$ cat src/rtl/ram_burst_rd.sv
// Command-driven port-B read sequencer for the simple dual-port block RAM.
// Issues a wrapping address burst, tracks RAM latency and emits a valid/last stream.
module ram_burst_rd #(
    parameter int unsigned ADDR_W = 6,
    parameter int unsigned DATA_W = 8,
    parameter int unsigned RD_LAT = 1,
    parameter int unsigned LEN_W  = ADDR_W + 1
) (
    input  logic              sys_clk,
    input  logic              sys_rst_n,
    input  logic              rd_start,
    input  logic [ADDR_W-1:0] rd_base,
    input  logic [LEN_W-1:0]  rd_len,
    input  logic              rd_loop,
    input  logic              rd_abort,
    output logic              rd_busy,
    output logic              rd_done,
    output logic              ram_en_b,
    output logic [ADDR_W-1:0] ram_addr_b,
    input  logic [DATA_W-1:0] ram_rd_data,
    output logic [DATA_W-1:0] dout,
    output logic              dout_valid,
    output logic              dout_last
);

    localparam logic [LEN_W-1:0] MaxLen = LEN_W'(2 ** ADDR_W);

    typedef enum logic [1:0] {StIdle, StRead, StDrain} state_e;

    state_e            state_q;
    logic [ADDR_W-1:0] base_q;
    logic [LEN_W-1:0]  len_q;
    logic [LEN_W-1:0]  cnt_q;
    logic              loop_q;
    // Stage i holds the {valid, last} tag of the issue made i cycles ago.
    logic [RD_LAT:0]   pipe_vld_q;
    logic [RD_LAT:0]   pipe_last_q;

    logic [LEN_W-1:0]  len_clamp;
    logic [LEN_W-1:0]  cnt_inc;
    logic              cur_last;
    logic              drained;

    always_comb begin
        len_clamp = (rd_len > MaxLen) ? MaxLen : rd_len;
        cnt_inc   = cnt_q + 1'b1;
        cur_last  = (cnt_q == len_q - 1'b1);
        // Final word is at the RAM output with nothing queued behind it.
        drained   = pipe_vld_q[RD_LAT] && (pipe_vld_q[RD_LAT-1:0] == '0);
    end

    always_ff @(posedge sys_clk or negedge sys_rst_n) begin
        if (!sys_rst_n) begin
            state_q     <= StIdle;
            base_q      <= '0;
            len_q       <= '0;
            cnt_q       <= '0;
            loop_q      <= 1'b0;
            pipe_vld_q  <= '0;
            pipe_last_q <= '0;
            rd_busy     <= 1'b0;
            rd_done     <= 1'b0;
            ram_en_b    <= 1'b0;
            ram_addr_b  <= '0;
            dout        <= '0;
            dout_valid  <= 1'b0;
            dout_last   <= 1'b0;
        end else begin
            pipe_vld_q[RD_LAT:1]  <= pipe_vld_q[RD_LAT-1:0];
            pipe_last_q[RD_LAT:1] <= pipe_last_q[RD_LAT-1:0];
            pipe_vld_q[0]         <= 1'b0;
            pipe_last_q[0]        <= 1'b0;
            ram_en_b              <= 1'b0;
            ram_addr_b            <= '0;
            rd_done               <= 1'b0;

            dout_valid <= pipe_vld_q[RD_LAT];
            dout_last  <= pipe_vld_q[RD_LAT] & pipe_last_q[RD_LAT];
            if (pipe_vld_q[RD_LAT]) begin
                dout <= ram_rd_data;
            end

            unique case (state_q)
                StIdle: begin
                    if (rd_start && (rd_len != '0)) begin
                        base_q         <= rd_base;
                        len_q          <= len_clamp;
                        loop_q         <= rd_loop;
                        cnt_q          <= '0;
                        ram_en_b       <= 1'b1;
                        ram_addr_b     <= rd_base;
                        pipe_vld_q[0]  <= 1'b1;
                        pipe_last_q[0] <= (len_clamp == LEN_W'(1));
                        rd_busy        <= 1'b1;
                        state_q        <= StRead;
                    end
                end
                StRead: begin
                    if (rd_abort || (cur_last && !loop_q)) begin
                        state_q <= StDrain;
                    end else if (cur_last) begin
                        cnt_q          <= '0;
                        ram_en_b       <= 1'b1;
                        ram_addr_b     <= base_q;
                        pipe_vld_q[0]  <= 1'b1;
                        pipe_last_q[0] <= (len_q == LEN_W'(1));
                    end else begin
                        cnt_q          <= cnt_inc;
                        ram_en_b       <= 1'b1;
                        ram_addr_b     <= base_q + ADDR_W'(cnt_inc);
                        pipe_vld_q[0]  <= 1'b1;
                        pipe_last_q[0] <= (cnt_inc == len_q - 1'b1);
                    end
                end
                StDrain: begin
                    // Hold off IDLE for the rd_done cycle so busy covers it.
                    if (rd_done) begin
                        rd_busy <= 1'b0;
                        state_q <= StIdle;
                    end else if (drained) begin
                        rd_done <= 1'b1;
                    end
                end
                default: state_q <= StIdle;
            endcase
        end
    end

endmodule

$ cat config.mk
export PLATFORM = asap7
export DESIGN_NAME = ram_burst_rd
export DESIGN_NICKNAME = d
export VERILOG_FILES = /design/src/rtl/ram_burst_rd.sv
export SDC_FILE = /design/constraint.sdc
export NUM_CORES = 1
export LEC_CHECK = 0
export BUFFER_PORTS_ARGS = -buffer_cell BUFx2_ASAP7_75t_R
export CAP_MARGIN = 0
export CORE_ASPECT_RATIO = 0.9
export CORE_MARGIN = 1.5
export CORE_UTILIZATION = 44
export CORNER = WC
export DETAILED_ROUTE_END_ITERATION = 10
export GPL_TIMING_DRIVEN = 0
export PLACE_DENSITY = 0.66
export SLEW_MARGIN = 20
export SYNTH_ARGS = -nofsm -noshare
export SYNTH_HDL_FRONTEND = slang
export SYNTH_SLANG_ARGS = --single-unit
$ cat constraint.sdc
# times in ps, capacitances in fF
create_clock -name sys_clk -period 1127 [get_ports sys_clk]
set_clock_uncertainty 10 [all_clocks]
set_input_delay 338.1 -clock sys_clk [delete_from_list [all_inputs] [get_ports sys_clk]]
set_output_delay 338.1 -clock sys_clk [all_outputs]
set_load 1 [all_outputs]
==> results of run 1 <==
[cell usage after synthesis (all sizes together)]
master      n  area share, %
DFFASRHQN  45             44
MAJ         1           0.33
INV        43            4.8
BUF        19            4.3
OR5         2           0.60
NOR3        1           0.41
TIEHI       1           0.11
NOR2        8            1.8
OAI22       6            2.2
NAND2      16            3.7
AND4        4            1.0
AND3       20            4.5
OR4         7            1.9
AND5        1           0.30
AO21       29            6.5
XOR2        6            2.5
AO221       1           0.37
AO32        7            2.1
NAND3       1           0.41
OA21        6            1.6
AND2       14            3.1
XNOR2      15            6.3
FA          3            1.6
AOI22       1           0.37
OR3         4           0.89
OA211       4            1.2
OR2         4           0.89
OAI21       4            1.2
OA22        2           0.74
AOI21       3           0.89
[state kept, by name, indices dropped and copies added (netlist names)]
name,cells
pipe_vld_q,2
ram_addr_b,6
rd_busy,1
pipe_last_q,2
cnt_q,7
rd_done,1
state_q,2
loop_q,1
dout,8
dout_valid,1
base_q,6
dout_last,1
len_q,7
[per-stage QoR]
step	instances	power [mW]
after floorplan	322	0.1443
after global placement	430	0.1619
after detailed placement	430	0.1626
after CTS	438	0.1811
after global routing	438	0.1885
final	438	0.1800
[cells by family after synthesis]
logic type | count (synthesis) | synth area share (%)
xor+xnor | 21 | 8.709
flops | 45 | 43.54
compound gates | 63 | 17.12
other cells | 1 | 0.1116
buf+inv | 62 | 9.118
fa+ha+maj | 4 | 1.898
simple gates | 82 | 19.50
[power groups by stage]
stage          Sequential [mW]  Combinational, mW  Clock [mW]
2_1_floorplan           0.0597             0.0846           0
3_3_place_gp            0.0608              0.101           0
3_5_place_dp            0.0608              0.102           0
4_1_cts                 0.0598              0.102      0.0191
5_1_grt                 0.0608              0.107      0.0202
6_report                0.0597              0.101      0.0188
[layer usage]
metal	routed length, µm	vias to the layer above	global-route usage [%]
M7	0	-	0
M1	-	1055	-
M3	346	142	11.51
M6	0	0	0
M5	38	0	1.812
M2	297	1531	14.16
M4	57	38	1.862
[cell type report]
type / count / area (µm²)
plain buffers: 19 / 1.677
clock buffers: 5 / 0.3645
clock inverters: 3 / 0.5103
fillers: 489 / 38.32
inverters: 43 / 1.895
multi-input cells: 170 / 18.50
flip-flops and latches: 45 / 17.06
well taps: 64 / 1.866
tie cells: 45 / 1.968
repair buffers: 44 / 3.222
[worst max-delay path by stage]
stage | start | end | slack [ps]
6_report | rd_len[4] | len_q[5]$_DFFE_PN0P_ | 419
5_1_grt | rd_len[4] | len_q[3]$_DFFE_PN0P_ | 414
4_1_cts | rd_len[4] | len_q[5]$_DFFE_PN0P_ | 424
3_5_place_dp | rd_len[4] | len_q[3]$_DFFE_PN0P_ | 328
3_3_place_gp | rd_len[4] | base_q[1]$_DFFE_PN0P_ | 329
2_1_floorplan | rd_len[4] | len_q[0]$_DFFE_PN0P_ | 405
==> results.yml, run 1 <==
status:
  outcome: "finished clean"
cts:
  tritoncts: "built"
  cts_setup_buffers: 0
  cts_hold_buf: 0
  clk_latency_ps: 88
  cts_buffer_depth: 2
  cts.sink_count: 45
  path_clk_slew_ps: 74
  post_cts_resized: 0
  clock-root-buffer: "BUFx2"
  cts.htree.levels: 2
  numCtsBuffers: 5
detailed_routing:
  dr.first_iter.drc_count: 75
  wire_per_inst_um: 1.687
  totalWireLength_um: 739
  drc: 0
  dr.pass1.iters: 3
  via_count: 2766
  vias_per_cell: 6.315
  ant_nets: 0
floorplan:
  ios: 45
  die_x_um: 12.95
  die-area_um2: 154.7
  die_h_um: 11.95
  core_um2: 85.38
  placementRows: 32
  start_util_pct: 45.88
grt:
  grt.total_usage_pct: 5.996
  grt_max_degree: 46
  overflow: 0
  grt_pass1_wl_um: 1205
  grt_pass1_vias: 2543
yosys:
  synth_seq_area_share_pct: 43.54
  netlist_area_um2: 39.18
  ys_types: 36
  ys_warn_count: 1
  synth-seq-cells: 45
  syn_avg_cell_area_um2: 0.1409
  synth_cells: 278
setup_path:
  cp_max_fo: 10
  worstPathArrival_ps: 757
  crit_type: "in -> reg"
  crit_buf_inv: 3
  ff2ff_path_depth: 11
  crit_slowest_cell: "BUFx2"
  cp_common_cell: "BUFx2"
  reg2reg_to: "ram_addr_b[5]$_DFF_PN0_"
  max_stage_delay_ps: 75
  critPathRequiredTime_ps: 1176
  worstSetupEndpointType: "flop"
  start_kind: "primary input"
  r2r_setup_slack_ps: 491
  r2r_start: "cnt_q[0]$_DFFE_PN0P_"
  worst-path-stages: 8
  crit_family: "simple AND/OR/NAND/NOR gates"
  worstPathCellList: "BUFx2, OR4x1, OR4x1, AND3x1, BUFx2, NAND2x1, BUFx2, AO21x1"
timing:
  worst_slack_ps: 419.1
  finalHoldViolCount: 0
  max_freq_mhz: 1413
  setup_viol: 0
  whs_ps: 55.06
  final_max_slew_viol_count: 0
  fin_crit_sh_pct: 62.81
  fin_setup_tns_ps: 0
  max_slew_margin_pct: 32.11
  worst_pin_slew_ps: 217.3
  period_needed_ps: 707.9
  rsz0062_at_grt: "false"
min_path:
  holdPathEnd: "pipe_last_q[1]$_DFF_PN0_"
  worstHoldStart: "pipe_last_q[0]$_DFF_PN0_"
  hold_depth: 1
  min_path_type: "reg -> reg"
power_and_ir_drop:
  seqPwrFrac_pct: 33.2
  intPower_uw: 109.4
  comb_power_share_pct: 56.4
  peakVddDrop_mv: 1.079
  p_leak_nw: 454.1
  p_switching_uw: 70.14
  sw_frac_of_total_pct: 38.97
  p_clk_share_pct: 10.4
  p_per_area_nw_per_um2: 3825
placed_design:
  postPlaceCellArea_um2: 46.19
  io_buffers: 44
  gp_congestion: 0.5136
  dp_hpwl_um: 561.9
  preCtsSetupSlack_ps: 327.8
flow_run:
  maxCapViolCount: 0
finish:
  antenna_cells: 0
  final_util_pct: 55.12
  fin_nets: 402
  drive_above_1_share_pct: 32.89
  final_cell_area_um2: 47.06
  layout_common_cells: "BUFx2 (59), DFFASRHQNx1 (45), TIEHIx1 (45)"
  area_growth_pct: 20.14
  final_common_cell: "BUFx2"
(Power assumes the default switching activity.)
==> run 2: changes to the inputs <==
--- a/config.mk
+++ b/config.mk
@@ -13,7 +13,7 @@
 export CORNER = WC
 export DETAILED_ROUTE_END_ITERATION = 10
 export GPL_TIMING_DRIVEN = 0
-export PLACE_DENSITY = 0.66
+export PLACE_DENSITY = 0.68
 export SLEW_MARGIN = 20
 export SYNTH_ARGS = -nofsm -noshare
 export SYNTH_HDL_FRONTEND = slang
==> constraint.sdc (replaced) <==
# times in ps, capacitances in fF
create_clock -name sys_clk -period 640 [get_ports sys_clk]
set_clock_uncertainty 10 [all_clocks]
set_input_delay 192 -clock sys_clk [delete_from_list [all_inputs] [get_ports sys_clk]]
set_output_delay 192 -clock sys_clk [all_outputs]
set_load 1 [all_outputs]
==> results.yml, run 2 (synthesized netlist as in run 1, its figures left out) <==
grt:
  grt_pass1_wl_um: 1223
  overflow: 0
  grt_pass1_vias: 2620
  grt.total_usage_pct: 6.153
  grt_max_degree: 46
cts:
  tritoncts: "built"
  cts.htree.levels: 2
  cts_hold_buf: 0
  clk_latency_ps: 87
  clock-root-buffer: "BUFx2"
  cts_buffer_depth: 2
  path_clk_slew_ps: 71
  cts.sink_count: 45
  numCtsBuffers: 5
setup_path:
  worstPathCellList: "AND3x1, XNOR2x2, AO221x1, OR4x2, BUFx3, INVx1, AO32x1, AO32x1, BUFx2"
  start_kind: "flop"
  crit_slowest_cell: "DFFASRHQNx1"
  cp_common_cell: "AO32x1"
  worstPathArrival_ps: 679
  crit_family: "simple AND/OR/NAND/NOR gates"
  crit_type: "reg -> reg"
  crit_buf_inv: 3
  critPathRequiredTime_ps: 691
  worstSetupEndpointType: "flop"
  cp_max_fo: 10
  max_stage_delay_ps: 134
timing:
  max_freq_mhz: 1594
  setup_viol: 0
  max_slew_margin_pct: 33.40
  worst_slack_ps: 12.65
  worst_pin_slew_ps: 213.1
  fin_crit_sh_pct: 98.02
  final_max_slew_viol_count: 0
  period_needed_ps: 627.4
  finalHoldViolCount: 0
  rsz0062_at_grt: "false"
floorplan:
  core_um2: 85.38
  die_h_um: 11.95
  ios: 45
  placementRows: 32
  start_util_pct: 45.88
  die_x_um: 12.95
  die-area_um2: 154.7
power_and_ir_drop:
  peakVddDrop_mv: 2.043
  p_per_area_nw_per_um2: 6813
  finalPower_uw: 320.9
  p_leak_nw: 459.6
finish:
  largest-register: "dout"
  fin_nets: 404
  final_common_cell: "BUFx2"
  drive_above_1_share_pct: 33.24
  antenna_cells: 0
  reg_top3: "dout (8), cnt_q (7), len_q (7)"
  multi_input_area_um2: 18.50
  finalNonFillerCells: 440
  area_growth_pct: 20.25
  layout_common_cells: "BUFx2 (61), DFFASRHQNx1 (45), TIEHIx1 (45)"
  largest_reg_flops: 8
  final_util_pct: 55.17
  seqCellArea_um2: 17.06
  fillers: 490
  final_cell_area_um2: 47.11
status:
  outcome: "finished clean"
min_path:
  min_path_type: "reg -> reg"
placed_design:
  postPlaceCellArea_um2: 46.19
  dp_hpwl_um: 573.6
  io_buffers: 44
  preCtsSetupSlack_ps: -12.96
  gp_congestion: 0.5190
  place_inst: 430
flow_run:
  maxCapViolCount: 0
detailed_routing:
  dr.first_iter.drc_count: 85
  wire_per_inst_um: 1.695
  dr.pass1.iters: 4
  totalWireLength_um: 746
  vias_per_cell: 6.216
  via_count: 2735
  ant_nets: 0
  drc: 0
==> run 2: worst paths after layout <==
path	startpoint	endpoint	slack (ps)	cells past startpoint
hold / removal	pipe_last_q[0]$_DFF_PN0_	pipe_last_q[1]$_DFF_PN0_	57	1
max in group asynchronous	sys_rst_n	ram_addr_b[5]$_DFF_PN0_	441	1
setup / recovery	len_q[2]$_DFFE_PN0P_	pipe_last_q[0]$_DFF_PN0_	13	9
setup reg to reg	len_q[2]$_DFFE_PN0P_	pipe_last_q[0]$_DFF_PN0_	13	9
min in group asynchronous	sys_rst_n	dout[3]$_DFFE_PN0P_	112	1
hold reg to reg	pipe_last_q[0]$_DFF_PN0_	pipe_last_q[1]$_DFF_PN0_	57	1
==> run 2: what timing repair did <==
action / 4_1_cts / 5_1_grt
setup buffers: 1 / 1
gates resized for setup: 0 / 0
endpoints found under the setup margin: 1 / 1
==> run 2: metrics by stage <==
stage               hold WS [ps]  TNS [ps]
detailed placement         60.35    -106.8
global route               58.92         0
CTS                        57.60         0
finish                     56.99         0
floorplan                  57.23         0
global placement           57.53    -112.7
==> run 2: where the power goes <==
| part | total (mW) | internal [mW] | switching (mW) | leakage [nW] |
|---|---|---|---|---|
| clock network | 0.0366 | 0.0132 | 0.0234 | 12.5 |
| registers | 0.105 | 0.0895 | 0.0153 | 95.8 |
| logic | 0.179 | 0.0946 | 0.0845 | 351 |
| total | 0.321 | 0.197 | 0.123 | 460 |
==> run 2: layout make-up <==
type	count	area share, %
Sequential cell	45	36.21
Timing Repair Buffer	46	7.149
Buffer	19	3.559
Tie cell	45	4.178
Tap cell	64	3.962
Multi-Input combinational cell	170	39.28
Clock buffer	6	1.207
Clock inverter	2	0.4333
Inverter	43	4.024
==> run 2: per-layer routing <==
| layer | global-route usage (%) | wire length, µm |
|---|---|---|
| M3 | 12.62 | 363 |
| M7 | 0 | 0 |
| M5 | 1.866 | 41 |
| M4 | 1.888 | 52 |
| M6 | 0 | 0 |
| M2 | 13.60 | 288 |
